[src/rtl/fft_pkg.sv]
// Shared constants for the 64-point SDF FFT pipeline sequencer.
// Stage latencies and twiddle taps are derived at elaboration time.
package fft_pkg;

    localparam int NFFT   = 64;
    localparam int LOG2N  = 6;
    localparam int BF_LAT = 1;
    localparam int TW_LAT = 2;

    localparam logic [LOG2N-1:0] TW_MASK = 6'b001101;

    // Feedback delay of stage k (1-based).
    function automatic int stage_dly(input int k);
        return NFFT >> k;
    endfunction

    // Cycles from sample 0 accepted to sample 0 at stage-k input.
    function automatic int stage_lat(input int k);
        int l;
        l = 0;
        for (int j = 1; j < k; j++) begin
            l = l + stage_dly(j) + BF_LAT + (TW_MASK[j-1] ? TW_LAT : 0);
        end
        return l;
    endfunction

    // Token tap that starts the stage-k twiddle address generator.
    function automatic int tw_tap(input int k);
        return stage_lat(k) + stage_dly(k) + BF_LAT - 1;
    endfunction

    localparam int TOTAL_LAT = stage_lat(LOG2N + 1);

endpackage

[src/rtl/fft_token_delay.sv]
// One-bit token shift line with synchronous clear.
// Tap i carries the input delayed by i cycles; tap 0 is the input itself.
module fft_token_delay #(
    parameter int LEN = 76
) (
    input  logic           clk_i,
    input  logic           rst_i,
    input  logic           din_i,
    output logic [LEN-1:0] taps_o
);

    logic [LEN-1:1] line_q;

    // Shift frame-start tokens down the line, cleared on reset.
    always_ff @(posedge clk_i) begin
        if (rst_i) begin
            line_q <= '0;
        end else begin
            line_q <= {line_q[LEN-2:1], din_i};
        end
    end

    assign taps_o = {line_q, din_i};

endmodule

[src/rtl/sdf_fft_ctrl.sv]
// Central sequencer for the 64-point SDF FFT pipeline.
// Counts samples, tracks frames and drives per-stage mode and twiddle starts.
module sdf_fft_ctrl
    import fft_pkg::*;
(
    input  logic             clk,
    input  logic             rst,
    input  logic             in_valid,
    output logic             in_ready,
    output logic [LOG2N-1:0] bf_sel,
    output logic [LOG2N-1:0] tw_active,
    output logic             out_valid,
    output logic [LOG2N-1:0] out_idx,
    output logic             busy,
    output logic             frame_err
);

    localparam int LEN = TOTAL_LAT + 1;

    localparam logic [0:0] S_IDLE = 1'b0;
    localparam logic [0:0] S_RUN  = 1'b1;

    localparam logic [LOG2N-1:0] LAST = LOG2N'(NFFT - 1);
    localparam logic [LOG2N-1:0] ONE  = LOG2N'(1);

    logic [0:0]       state_q, state_d;
    logic [LOG2N-1:0] cnt_q, cnt_d;
    logic             open_q, open_d;
    logic             err_q, err_d;
    logic             ov_q, ov_d;
    logic [LOG2N-1:0] idx_q, idx_d;
    logic [LOG2N-1:0] hold_q, hold_d;
    logic [LOG2N-1:0] bf_q, bf_d;
    logic [LEN-1:0]   taps;
    logic             start;
    logic             drained;

    assign in_ready = ~rst;
    assign start    = in_valid & ~rst
                    & ((state_q == S_IDLE) | (cnt_q == '0));

    fft_token_delay #(
        .LEN (LEN)
    ) u_tok (
        .clk_i  (clk),
        .rst_i  (rst),
        .din_i  (start),
        .taps_o (taps)
    );

    // Nothing left in flight once this cycle's tokens shift on.
    assign drained = ~|taps[LEN-1:1]
                   & ~(ov_q & (idx_q != LAST));

    for (genvar k = 0; k < LOG2N; k++) begin : g_stage
        localparam int LK = stage_lat(k + 1);
        localparam logic [LOG2N-1:0] OFS = LOG2N'(LK % NFFT);
        localparam logic [LOG2N-1:0] SEL = ONE << (LOG2N - 1 - k);

        logic [LOG2N-1:0] ph_now;
        logic [LOG2N-1:0] ph_nxt;

        assign ph_now    = cnt_q - OFS;
        assign ph_nxt    = cnt_d - OFS;
        assign hold_d[k] = (ph_now == LAST) ? 1'b0
                         : (hold_q[k] | taps[LK]);
        assign bf_d[k]   = hold_d[k] & (|(ph_nxt & SEL));

        if (TW_MASK[k]) begin : g_tw
            localparam int TAP = tw_tap(k + 1);
            assign tw_active[k] = taps[TAP];
        end else begin : g_no_tw
            assign tw_active[k] = 1'b0;
        end
    end

    // Sample counter, frame tracking and run/idle sequencing.
    always_comb begin
        state_d = state_q;
        cnt_d   = cnt_q;
        open_d  = open_q;
        err_d   = err_q;
        if (state_q == S_IDLE) begin
            cnt_d = '0;
            if (start) begin
                state_d = S_RUN;
                cnt_d   = ONE;
            end
        end else begin
            cnt_d = cnt_q + ONE;
            if ((cnt_q == LAST) && !start && drained) begin
                state_d = S_IDLE;
            end
        end
        if (start) begin
            open_d = 1'b1;
        end else if (cnt_q == LAST) begin
            open_d = 1'b0;
        end
        if ((state_q == S_RUN) && (cnt_q != '0) && open_q && !in_valid) begin
            err_d = 1'b1;
        end
    end

    // Output window: opens one cycle after the last stage token tap.
    always_comb begin
        ov_d  = 1'b0;
        idx_d = '0;
        if (taps[TOTAL_LAT-1]) begin
            ov_d  = 1'b1;
            idx_d = '0;
        end else if (ov_q && (idx_q != LAST)) begin
            ov_d  = 1'b1;
            idx_d = idx_q + ONE;
        end
    end

    // State registers with synchronous reset.
    always_ff @(posedge clk) begin
        if (rst) begin
            state_q <= S_IDLE;
            cnt_q   <= '0;
            open_q  <= 1'b0;
            err_q   <= 1'b0;
            ov_q    <= 1'b0;
            idx_q   <= '0;
            hold_q  <= '0;
            bf_q    <= '0;
        end else begin
            state_q <= state_d;
            cnt_q   <= cnt_d;
            open_q  <= open_d;
            err_q   <= err_d;
            ov_q    <= ov_d;
            idx_q   <= idx_d;
            hold_q  <= hold_d;
            bf_q    <= bf_d;
        end
    end

    assign bf_sel    = bf_q;
    assign out_valid = ov_q;
    assign out_idx   = idx_q;
    assign busy      = (state_q == S_RUN);
    assign frame_err = err_q;

endmodule

[config.mk]
export PLATFORM = ihp-sg13g2
export DESIGN_NAME = sdf_fft_ctrl
export DESIGN_NICKNAME = d
export VERILOG_FILES = /design/src/rtl/fft_pkg.sv /design/src/rtl/fft_token_delay.sv /design/src/rtl/sdf_fft_ctrl.sv
export SDC_FILE = /design/constraint.sdc
export NUM_CORES = 1
export LEC_CHECK = 0
export BUFFER_PORTS_ARGS = -buffer_cell sg13g2_buf_2
export CAP_MARGIN = 20
export CORE_MARGIN = 20
export CORE_UTILIZATION = 56
export DETAILED_ROUTE_END_ITERATION = 7
export GPL_TIMING_DRIVEN = 0
export PLACE_DENSITY = 0.78
export SETUP_SLACK_MARGIN = 0.3
export SLEW_MARGIN = 5
export SYNTH_ARGS = -nofsm -noshare
export SYNTH_HDL_FRONTEND = slang
export SYNTH_HIERARCHICAL = 1
export SYNTH_SLANG_ARGS = --single-unit
[constraint.sdc]
create_clock -name clk -period 2.91 [get_ports clk]
set_input_delay 0 -clock clk [delete_from_list [all_inputs] [get_ports clk]]
set_output_delay 0 -clock clk [all_outputs]
set_load 0.1 [all_outputs]
# --- Word-level counts from Yosys, hierarchy flattened ---
# Cells that the tools add are included.
word_totals:
  input_bits: 3
  out_inout_bits: 22
  regBits: 103
  word_cells: 78
classes:
  add_sub_neg: 12
  n_reduce_logical: 14
  muxes: 15
  bitwise_logic: 21
  n_eq_ne: 7
op_table:
  columns: ["op", "n"]
  rows:
  - ["OR reduction 75 bit", 1]
  - ["equality test 6 bit (second input constant)", 6]
  - ["subtractor 6 bit (second input constant)", 3]
  - ["2-to-1 mux 1 bit", 14]
  - ["adder 6 x 1 -> 6 bit (second input constant)", 2]
  - ["AND 1 bit", 10]
  - ["OR 1 bit", 7]
  - ["logical AND 1 bit", 6]
  - ["zero test 6 bit", 1]
  - ["2-to-1 mux 6 bit", 1]
  - ["inequality test 6 bit (second input constant)", 1]
  - ["nonzero test 6 bit", 1]
  - ["subtractor 6 x 3 -> 6 bit (second input constant)", 1]
  - ["subtractor 6 x 4 -> 6 bit (second input constant)", 1]
  - ["subtractor 5 x 2 -> 5 bit (second input constant)", 1]
  - ["NOT 1 bit", 4]
  - ["subtractor 4 x 3 -> 4 bit (second input constant)", 1]
  - ["zero test 1 bit", 3]
  - ["OR reduction 3 bit", 1]
  - ["subtractor 3 bit (second input constant)", 1]
  - ["nonzero test 2 bit", 1]
  - ["subtractor 2 bit (second input constant)", 1]
  - ["subtractor 1 bit (second input constant)", 1]

# --- Depth between registers and ports, before layout ---
# Gate-level depths: netlist (run 1).
depth:
  word_depth: 8
  mapped_depth: 9
  ltp_nobuf: 7

# --- Cells and area by module ---
# Netlist (run 1), hierarchy kept.
modules_own_cells:
  columns: ["module", "cells_each", "n_inst", "area_per_inst_um2", "seq_area_each_um2"]
  rows:
  - ["fft_token_delay", 160, 1, 4840.8, 3674.2]
  - ["sdf_fft_ctrl", 153, 1, 2616.4, 1371.7]

# --- Least setup slack after synthesis (run 1) ---
# OpenSTA, ideal clock, no wires.
synth_path:
  path_type: "reg2reg"
  startpoint: "register idx_q[0], in the netlist out_idx[0]"
  endpoint: "register state_q, in the netlist busy"
  path_stages_with_launch: 5
  setup_ns: 0.128
  t_arrival_ns: 1.141
  period_less_slack_ns: 1.269
  t_required_ns: 2.782
  setup_slack_ns: 1.641
  n_path_buf: 0
  cell_sequence: "dfrbpq_1 -> nand4_1 -> o21ai_1 -> and4_1 -> o21ai_1"
synth_between:
  elab_chain_cells: 7
synth_rtl:
  columns: ["item", "line_no", "rtl"]
  rows:
  - ["start: declaration", "sdf_fft_ctrl.sv:31", "logic [LOG2N-1:0] idx_q, idx_d;"]
  - ["start signal: assignment", "sdf_fft_ctrl.sv:135", "idx_q <= idx_d;"]
  - ["inequality test 6 bit", "sdf_fft_ctrl.sv:53", "& ~(ov_q & (idx_q != LAST));"]
  - ["AND 1 bit", "sdf_fft_ctrl.sv:53", null]
  - ["NOT 1 bit", "sdf_fft_ctrl.sv:53", null]
  - ["AND 1 bit", "sdf_fft_ctrl.sv:53", null]
  - ["logical AND 1 bit", "sdf_fft_ctrl.sv:91", "if ((cnt_q == LAST) && !start && drained) begin"]
  - ["2-to-1 mux 1 bit", "sdf_fft_ctrl.sv:91", null]
  - ["2-to-1 mux 1 bit", "sdf_fft_ctrl.sv:83", "if (state_q == S_IDLE) begin"]
  - ["end signal: assignment", "sdf_fft_ctrl.sv:130", "state_q <= state_d;"]
  - ["end: declaration", "sdf_fft_ctrl.sv:26", "logic [0:0] state_q, state_d;"]
# Every way passes these cells.
# A chain may end at the register's enable or synchronous reset.

# --- Worst setup path in the final report (run 1) ---
layout_path:
  startpoint: "register cnt_q[0]"
  endpoint: "register bf_q[0], in the netlist bf_sel[0]"
layout_between:
  elab_chain_cells: 6
  word_cells_on_any_way: 9
  classes_between: "add/sub (1); eq/ne (1); mux (2); bitwise (4); reduce/logical (1)"
layout_rtl:
  columns: ["item", "line_no", "rtl"]
  rows:
  - ["start: declaration", "sdf_fft_ctrl.sv:27", "logic [LOG2N-1:0] cnt_q, cnt_d;"]
  - ["start signal: assignment", "sdf_fft_ctrl.sv:131", "cnt_q <= cnt_d;"]
  - ["zero test 6 bit", "sdf_fft_ctrl.sv:40", "& ((state_q == S_IDLE) | (cnt_q == '0));"]
  - ["OR 1 bit", "sdf_fft_ctrl.sv:40", null]
  - ["AND 1 bit", "sdf_fft_ctrl.sv:40", null]
  - ["named net taps[0]", "sdf_fft_ctrl.sv:34", "logic [LEN-1:0] taps;"]
  - ["OR 1 bit", "sdf_fft_ctrl.sv:66", ": (hold_q[k] | taps[LK]);"]
  - ["2-to-1 mux 1 bit", "sdf_fft_ctrl.sv:65", "assign hold_d[k] = (ph_now == LAST) ? 1'b0"]
  - ["AND 1 bit", "sdf_fft_ctrl.sv:67", "assign bf_d[k] = hold_d[k] & (|(ph_nxt & SEL));"]
  - ["end signal: assignment", "sdf_fft_ctrl.sv:128", "bf_q <= '0;"]
  - ["end signal: assignment", "sdf_fft_ctrl.sv:137", "bf_q <= bf_d;"]
  - ["end: declaration", "sdf_fft_ctrl.sv:33", "logic [LOG2N-1:0] bf_q, bf_d;"]
# The timed path passes the listed nets, and every way through them passes these cells.

==> results.json, run 1 <==
{
  "placed_cells": 450,
  "finalCritPeriodShare": 0.489,
  "slew_headroom": 0.812,
  "io_pins": 25,
  "fin_cells": 478,
  "cts.sinks": 103,
  "synth.top_cell.area_share": 0.677,
  "cts_made_buffers": 17,
  "holdPathEnd": "hold_q[0]",
  "drt_wl_total_um": 10300,
  "drc": 0,
  "syn2layout_area_growth_pct": 20.2,
  "worst_slew_pin_slew_ps": 471,
  "clock.fmax_mhz": 703,
  "synthDistinctLibCells": 30,
  "postCtsHoldBufs": 2,
  "setup_violations": 0,
  "cts_buffer_depth": 2,
  "synthFlopType": "dfrbpq_1",
  "setup_tns_ps": 0,
  "post_drt_wl_per_cell_um": 21.5,
  "antenna_found_initial": 0,
  "metal2_length_um": 5840,
  "cts_setup_buffers": 0,
  "synthCells": 313,
  "r2r_cells": 10,
  "ant_nets": 0,
  "power_density_nw_per_um2": 310,
  "reg2reg_from": "cnt_q[0]",
  "clk_pin_slew_ps": 40,
  "die_area_sq_um": 24100,
  "skew_ps": 3.98,
  "placement.io_buffers": 21,
  "rows": 29,
  "grt_max_degree": 17,
  "worstPathCellList": "buf_8 -> buf_1 -> nor4_1 -> inv_1 -> o21ai_1 -> nand2_1 -> inv_1 -> buf_1 -> nor2_1 -> nor3_1",
  "power_leakage_uw": 0.283,
  "core-area_sq_um": 12600,
  "drt_pass1_iterations": 4,
  "grt_pass1_vias": 2567,
  "gp_routability_congestion": 0.474,
  "r2r-end": "bf_sel[0]",
  "ys_seq_area_frac": 0.677,
  "grt_pass1_wl_um": 16500,
  "fillers": 574,
  "crit_type": "reg -> reg",
  "ys_warn_count": 4,
  "worst_setup_path_end_kind": "register",
  "avgSynthCellArea_sq_um": 23.8,
  "cp_max_fo": 8,
  "r2r_slack_ps": 1490,
  "max_stage_delay_ps": 240,
  "pre_cts_ws_ps": 1500,
  "grt_usage": 0.0621,
  "via_count": 2368,
  "fanout_violations": 1,
  "cts_tree": "done",
  "status": "finished with violations",
  "yosysTopAreaCell": "dfrbpq_1",
  "clock_latency_ps": 340,
  "cap_violations": 0,
  "worstHoldStart": "rst",
  "ys_seq_elements": 103,
  "drive_gt1_frac": 0.211,
  "whs_path_depth": 3,
  "fin_ws_ps": 1490,
  "wl_metal4_um": 248,
  "viasPerCell": 4.95,
  "violations": "fanout limit",
  "die_w_um": 155,
  "drt-initial-drc-count": 55,
  "critPathTopFamily": "simple AND/OR/NAND/NOR gates",
  "crit_arrival_ps": 1620,
  "crit_slowest_cell": "nor4_1",
  "mostFrequentLayoutCells": "dfrbpq_1, tiehi, nor2b_2",
  "synth_area_leaders": "dfrbpq_1, nor2b_2, buf_16",
  "n_tap_cell": 0,
  "post-route-min-period_ps": 1420,
  "finalHoldViolations": 0,
  "hpwl_um": 8040,
  "htreeDepth": 4,
  "hold_path_class": "in -> reg",
  "startpoint_type": "register",
  "cp.required_ps": 3110,
  "drv_slew": 0,
  "cts_resized": 0,
  "rsz0062_at_grt": "no",
  "nets": 474,
  "wl_metal3_um": 4200,
  "critPathBufInv": 5,
  "start_util": 0.591,
  "grt-ovfl-total": 0,
  "die_h_um": 155,
  "ir_drop_mv": 3.75,
  "syn_area_sq_um": 7460,
  "cts-root-buf": "buf_4",
  "antenna-diode-count": 0
}
## kinds of logic after synthesis
kind of cell,after synthesis,synth area share
compound gates,16,0.0207
xor+xnor,12,0.0234
flops,103,0.677
simple gates,157,0.219
buf+inv,22,0.0574
other cells,3,0.00292
## power by group
| part | internal [uW] | total, uW | switching, uW |
|---|---|---|---|
| Sequential | 1920 | 1920 | 2.56 |
| Combinational | 36.9 | 103 | 66.4 |
| Clock | 424 | 751 | 327 |
## stage by stage
stage / utilization / cell area (sq um) / power, uW / hold slack, ps
final: 0.710 / 8960 / 2780 / 225
after CTS: 0.710 / 8960 / 2790 / 218
after global placement: 0.665 / 8400 / 2040 / 193
after detailed placement: 0.672 / 8490 / 2040 / 206
after floorplan: - / 8200 / 2020 / 52.7
after global routing: 0.710 / 8960 / 2850 / 211
## routing by layer
| layer | vias up | GRT usage | share of wire |
|---|---|---|---|
| Metal4 | 0 | 0.00134 | 0.024 |
| Metal1 | 1334 | - | - |
| Metal2 | 988 | 0.164 | 0.57 |
| Metal5 | - | 0 | 0 |
| Metal3 | 46 | 0.0923 | 0.41 |
## cell type report
| class | instances | area [sq um] | area share |
|---|---|---|---|
| Buffer | 15 | 390 | 0.0435 |
| Inverter | 7 | 38.1 | 0.00425 |
| Tie cell | 106 | 769 | 0.0858 |
| Sequential cell | 103 | 5050 | 0.563 |
| Clock inverter | 9 | 49.0 | 0.00547 |
| Multi-Input combinational cell | 185 | 1960 | 0.219 |
| Clock buffer | 17 | 392 | 0.0437 |
| Timing Repair Buffer | 36 | 318 | 0.0354 |
## cell usage after synthesis, types with 6 or more instances
library cell / instances
nand2b_1: 6
nor2b_1: 28
buf_16: 6
dfrbpq_1: 103
nand2_1: 8
nor2_1: 19
o21ai_1: 8
xnor2_1: 7
nor3_1: 7
nor4_1: 20
inv_1: 7
nor2b_2: 50
a21oi_1: 6
## how the worst max path moves through the flow
stage | from | endpoint | slack, ps | depth (start not counted)
6_report | cnt_q[0] | bf_sel[0] | 1490 | 10
5_1_grt | cnt_q[0] | bf_sel[0] | 1310 | 10
4_1_cts | cnt_q[0] | bf_sel[0] | 1470 | 10
3_5_place_dp | cnt_q[0] | bf_sel[0] | 1500 | 10
3_3_place_gp | cnt_q[3] | busy | 1680 | 5
2_1_floorplan | out_idx[0] | busy | 1640 | 4
## worst reg2reg max path, stage delays in order, from the launching register on
cell	delay, ps
dfrbpq_1	190
buf_8	80
buf_1	140
nor4_1	250
inv_1	70
o21ai_1	150
nand2_1	110
inv_1	80
buf_1	80
nor2_1	50
nor3_1	90
## flip-flops by register name, indices dropped and copies added (netlist names)
| name | flops |
|---|---|
| bf_sel | 6 |
| busy | 1 |
| cnt_q | 6 |
| frame_err | 1 |
| hold_q | 6 |
| open_q | 1 |
| out_idx | 6 |
| out_valid | 1 |
| u_tok/line_q | 75 |
No activity file was read; power rests on OpenSTA's default activity.
==> run 2: changes to the inputs <==
Clock period 2.91 ns to 1.4 ns, I/O delays scaled along.
==> run 2 against run 1 <==
The flow still finishes with violations (fanout limit). Critical path depth unchanged. Global-route usage increased by 0.42 points. Non-clock buffer count increased by 28. Clock power increased by 120%. Hold slack got worse by 170 ps. Power increased by 110%. Clock skew increased by 2.4 ps. Routed wire length increased by 12%. Critical path type unchanged. Largest cell class unchanged. Highest routed layer unchanged.
==> results.json, run 2 (synthesized netlist as in run 1, its figures left out) <==
{
  "max_stage_delay_ps": 190,
  "skew_ps": 6.40,
  "hold_path_class": "in -> reg",
  "fanout_violations": 1,
  "worst_slew_pin_slew_ps": 482,
  "n_tap_cell": 0,
  "pre_cts_ws_ps": -15.0,
  "crit_type": "reg -> reg",
  "rows": 29,
  "r2r-end": "bf_sel[0]",
  "r2r_cells": 10,
  "grt-ovfl-total": 0,
  "multi_input_area_sq_um": 2050,
  "drv_slew": 0,
  "startpoint_type": "register",
  "via_count": 2629,
  "finalCritPeriodShare": 0.904,
  "utilization": 0.747,
  "crit_slowest_cell": "o21ai_1",
  "clk_pin_slew_ps": 40,
  "r2r_slack_ps": 130,
  "path_depth": 10,
  "drive_gt1_frac": 0.247,
  "ir_drop_mv": 11.5,
  "violations": "fanout limit",
  "nets": 502,
  "fin_ws_ps": 134,
  "wl_metal4_um": 649,
  "cts_made_buffers": 17,
  "crit_arrival_ps": 1470,
  "cp_max_fo": 4,
  "metal2_length_um": 6400,
  "top_register": "u_tok/line_q",
  "hpwl_um": 7870,
  "io_pins": 25,
  "antenna-diode-count": 0,
  "largest_reg_flops": 75,
  "clock_latency_ps": 340,
  "clock.fmax_mhz": 790,
  "critPathTopFamily": "simple AND/OR/NAND/NOR gates",
  "critPathBufInv": 5,
  "final_cell_area_sq_um": 9430,
  "grt_max_degree": 17,
  "drt_pass1_iterations": 4,
  "die_w_um": 155,
  "cts_buffer_depth": 2,
  "setup_violations": 0,
  "syn2layout_area_growth_pct": 26.5,
  "drt_wl_total_um": 11500,
  "final_common_cell": "tiehi",
  "grt_pass1_vias": 2722,
  "crit_start": "cnt_q[0]",
  "cts_tree": "done",
  "htreeDepth": 4,
  "start_util": 0.591,
  "status": "finished with violations",
  "reg2reg_from": "cnt_q[0]",
  "cts-root-buf": "buf_4",
  "worstPathCellList": "buf_8 -> buf_16 -> nor4_2 -> inv_1 -> o21ai_1 -> nand2_2 -> inv_2 -> buf_1 -> nor2_2 -> nor3_2",
  "viasPerCell": 5.14,
  "worst_setup_path_end_kind": "register",
  "grt_usage": 0.0663,
  "power_density_nw_per_um2": 624,
  "cap_violations": 0,
  "core-area_sq_um": 12600,
  "finalHoldViolations": 0,
  "register_area_sq_um": 5060,
  "antenna_found_initial": 0,
  "post-route-min-period_ps": 1270,
  "grt_pass1_wl_um": 17600,
  "cp.required_ps": 1600,
  "slew_headroom": 0.808,
  "drc": 0,
  "gp_routability_congestion": 0.471,
  "power_leakage_uw": 0.264,
  "cts.sinks": 103,
  "wl_metal3_um": 4430,
  "fillers": 524,
  "post_drt_wl_per_cell_um": 22.5,
  "die_h_um": 155,
  "die_area_sq_um": 24100,
  "crit_path_end": "bf_sel[0]",
  "placed_area_sq_um": 8500,
  "drt-initial-drc-count": 128,
  "placed_cells": 450,
  "placement.io_buffers": 21,
  "fin_cells": 511,
  "rsz0062_at_grt": "yes",
  "mostFrequentLayoutCells": "tiehi, dfrbpq_1, nor2b_2",
  "ant_nets": 0
}
-- run 2: area by class of cell --
class,instances,area share
buffer,15,0.0414
clock buffer,22,0.0454
clock inverter,9,0.00519
inverter,7,0.00423
multi-input combinational,185,0.217
sequential,103,0.536
tie,106,0.0816
timing repair buffer,64,0.0689
-- run 2: worst min path at each step --
stage / cells past startpoint / slack (ps) / end / from
4_1_cts: 3 / 30 / out_valid / rst
3_5_place_dp: 3 / 200 / cnt_q[0] / in_valid
6_report: 3 / 50 / out_valid / rst
3_3_place_gp: 3 / 190 / cnt_q[0] / in_valid
2_1_floorplan: 1 / 50 / cnt_q[0] / rst
5_1_grt: 3 / 80 / out_valid / rst
-- run 2: power breakdown --
group	switching (uW)	internal (uW)	total, uW
Combinational	158	106	264
Clock	700	921	1620
Sequential	5.84	3990	4000
-- run 2: metrics by stage --
step                TNS [ps]  total power (uW)  hold WS, ps
CTS                        0              5900         28.4
detailed placement     -24.1              4250          202
global placement           0              4240          194
finish                     0              5890         53.9
global route               0              6030         77.2
floorplan                  0              4210         52.7
-- run 2: metal layers --
layer,vias up,share of wire,global-route usage
Metal4,0,0.057,0.00593
Metal5,-,0,0
Metal3,96,0.39,0.0955
Metal1,1397,-,-
Metal2,1136,0.56,0.174
-- run 2: worst register-to-register path, stage by stage, from the launching register on --
cell,delay [ps]
dfrbpq_1,180
buf_8,80
buf_16,70
nor4_2,160
inv_1,90
o21ai_1,190
nand2_2,90
inv_2,60
buf_1,80
nor2_2,50
nor3_2,90
-- run 2: what timing repair did --
action | 4_1_cts | 5_1_grt
endpoints found under the hold margin | 5 | 0
gates resized for setup | 24 | 4
gates cloned | 0 | 0
setup buffers | 21 | 6
hold buffers | 3 | 0
endpoints found under the setup margin | 7 | 11
pin swaps | 13 | 6
==> run 3: changes to the inputs <==
Settings changed: RECOVER_POWER set to 25.
==> run 3 against run 2 <==
The flow still finishes with violations (fanout limit). Largest cell class unchanged. Clock power hardly changed. Cell count stayed put. Register-to-register slack hardly changed.
==> results.json, run 3 (synthesized netlist as in run 1, its figures left out) <==
{
  "placed_cells": 450,
  "grt-ovfl-total": 0,
  "grt_max_degree": 17,
  "crit_arrival_ps": 1470,
  "core-area_sq_um": 12600,
  "placed_area_sq_um": 8500,
  "io_pins": 25,
  "cp.required_ps": 1600,
  "p_sw_frac": 0.147,
  "worst_hold_slack_ps": 56.8,
  "fin_cells": 511,
  "drc": 0,
  "finalHoldViolations": 0,
  "mostFrequentLayoutCells": "tiehi, dfrbpq_1, nor2b_2",
  "rsz0062_at_grt": "yes",
  "drt-initial-drc-count": 106,
  "setup_tns_ps": 0,
  "drv_slew": 0,
  "final_common_cell": "tiehi",
  "grt_pass1_vias": 2722,
  "post-route-min-period_ps": 1270,
  "worstPathCellList": "buf_8 -> buf_16 -> nor4_2 -> inv_1 -> o21ai_1 -> nand2_2 -> inv_2 -> buf_1 -> nor2_2 -> nor3_2",
  "die_h_um": 155,
  "clk_pin_slew_ps": 40,
  "slew_headroom": 0.805,
  "startpoint_type": "register",
  "cap_violations": 0,
  "violations": "fanout limit",
  "cts_made_buffers": 17,
  "crit_type": "reg -> reg",
  "nets": 502,
  "viasPerCell": 5.14,
  "cp_max_fo": 4,
  "hold_path_class": "in -> reg",
  "status": "finished with violations",
  "final_cell_area_sq_um": 9390,
  "drive_gt1_frac": 0.235,
  "ir_drop_mv": 11.5,
  "power.internal_uw": 5020,
  "power_leakage_uw": 0.265,
  "drt_wl_total_um": 11500,
  "utilization": 0.744,
  "cts_tree": "done",
  "p_clk_frac": 0.276,
  "rows": 29,
  "largest_reg_flops": 75,
  "fillers": 530,
  "die_w_um": 155,
  "die_area_sq_um": 24100,
  "grt_usage": 0.0663,
  "register_area_sq_um": 5060,
  "cts.sinks": 103,
  "grt_pass1_wl_um": 17600,
  "multi_input_area_sq_um": 2040,
  "cts_buffer_depth": 2,
  "crit_slowest_cell": "o21ai_1",
  "top_register": "u_tok/line_q",
  "antenna_found_initial": 0,
  "max_stage_delay_ps": 190,
  "hpwl_um": 7870,
  "n_tap_cell": 0,
  "gp_routability_congestion": 0.471,
  "via_count": 2624,
  "ant_nets": 0,
  "r2r_slack_ps": 130,
  "syn2layout_area_growth_pct": 25.9,
  "finalCritPeriodShare": 0.905,
  "placement.io_buffers": 21,
  "htreeDepth": 4,
  "clock_latency_ps": 340,
  "worst_setup_path_end_kind": "register",
  "antenna-diode-count": 0,
  "skew_ps": 7.39,
  "worst_slew_pin_slew_ps": 488,
  "power_density_nw_per_um2": 626,
  "p_seq_frac": 0.680,
  "post_drt_wl_per_cell_um": 22.5,
  "setup_violations": 0,
  "p_comb_frac": 0.044,
  "cts-root-buf": "buf_4",
  "drt_pass1_iterations": 4,
  "start_util": 0.591,
  "clock.fmax_mhz": 789,
  "fanout_violations": 1,
  "switchingPower_uw": 863
}
run 3: area by class of cell:
class,instances,share of cell area
buffer,15,0.0381
timing repair buffer,64,0.0690
inverter,7,0.00425
clock inverter,9,0.00522
sequential,103,0.539
multi-input combinational,185,0.217
clock buffer,22,0.0456
tie,106,0.0819
run 3: through the flow:
step	total power, uW	setup slack (ps)
floorplan	4210	306
detailed placement	4250	-15.0
global route	6030	98.0
CTS	5900	242
global placement	4240	177
finish	5880	133
run 3: critical path: cells and delay by family, from the launching register on:
kind	cells	cell delay, ps
flip-flops	1	180
buffers and inverters	5	380
AO/OA/AOI/OAI	1	190
AND/OR/NAND/NOR	4	390
run 3: power by group through the flow:
stage                     clock network, uW  logic, uW  registers, uW
final                                  1620        258           4000
after floorplan                           0        151           4060
after global routing                   1750        278           4000
after detailed placement                  0        206           4040
after global placement                    0        189           4050
after CTS                              1660        243           4000
run 3: per-layer routing:
metal	GRT usage	vias up	routed length [um]
Metal5	0	-	0
Metal1	-	1399	-
Metal3	0.0955	96	4410
Metal2	0.174	1129	6410
Metal4	0.00593	0	655
run 3: worst paths after layout:
kind / startpoint / endpoint / cells after the start
max: cnt_q[0] / bf_sel[0] / 10
min: rst / out_valid / 3
max reg2reg: cnt_q[0] / bf_sel[0] / 10
min reg2reg: u_tok/line_q[13] / u_tok/line_q[14] / 1
run 3: timing repair:
item / CTS / global route
hold endpoints to repair: 5 / 0
endpoints found under the setup margin: 7 / 11
pin swaps: 13 / 6
hold buffers: 3 / 0
setup buffers: 21 / 6
resized for setup: 24 / 4
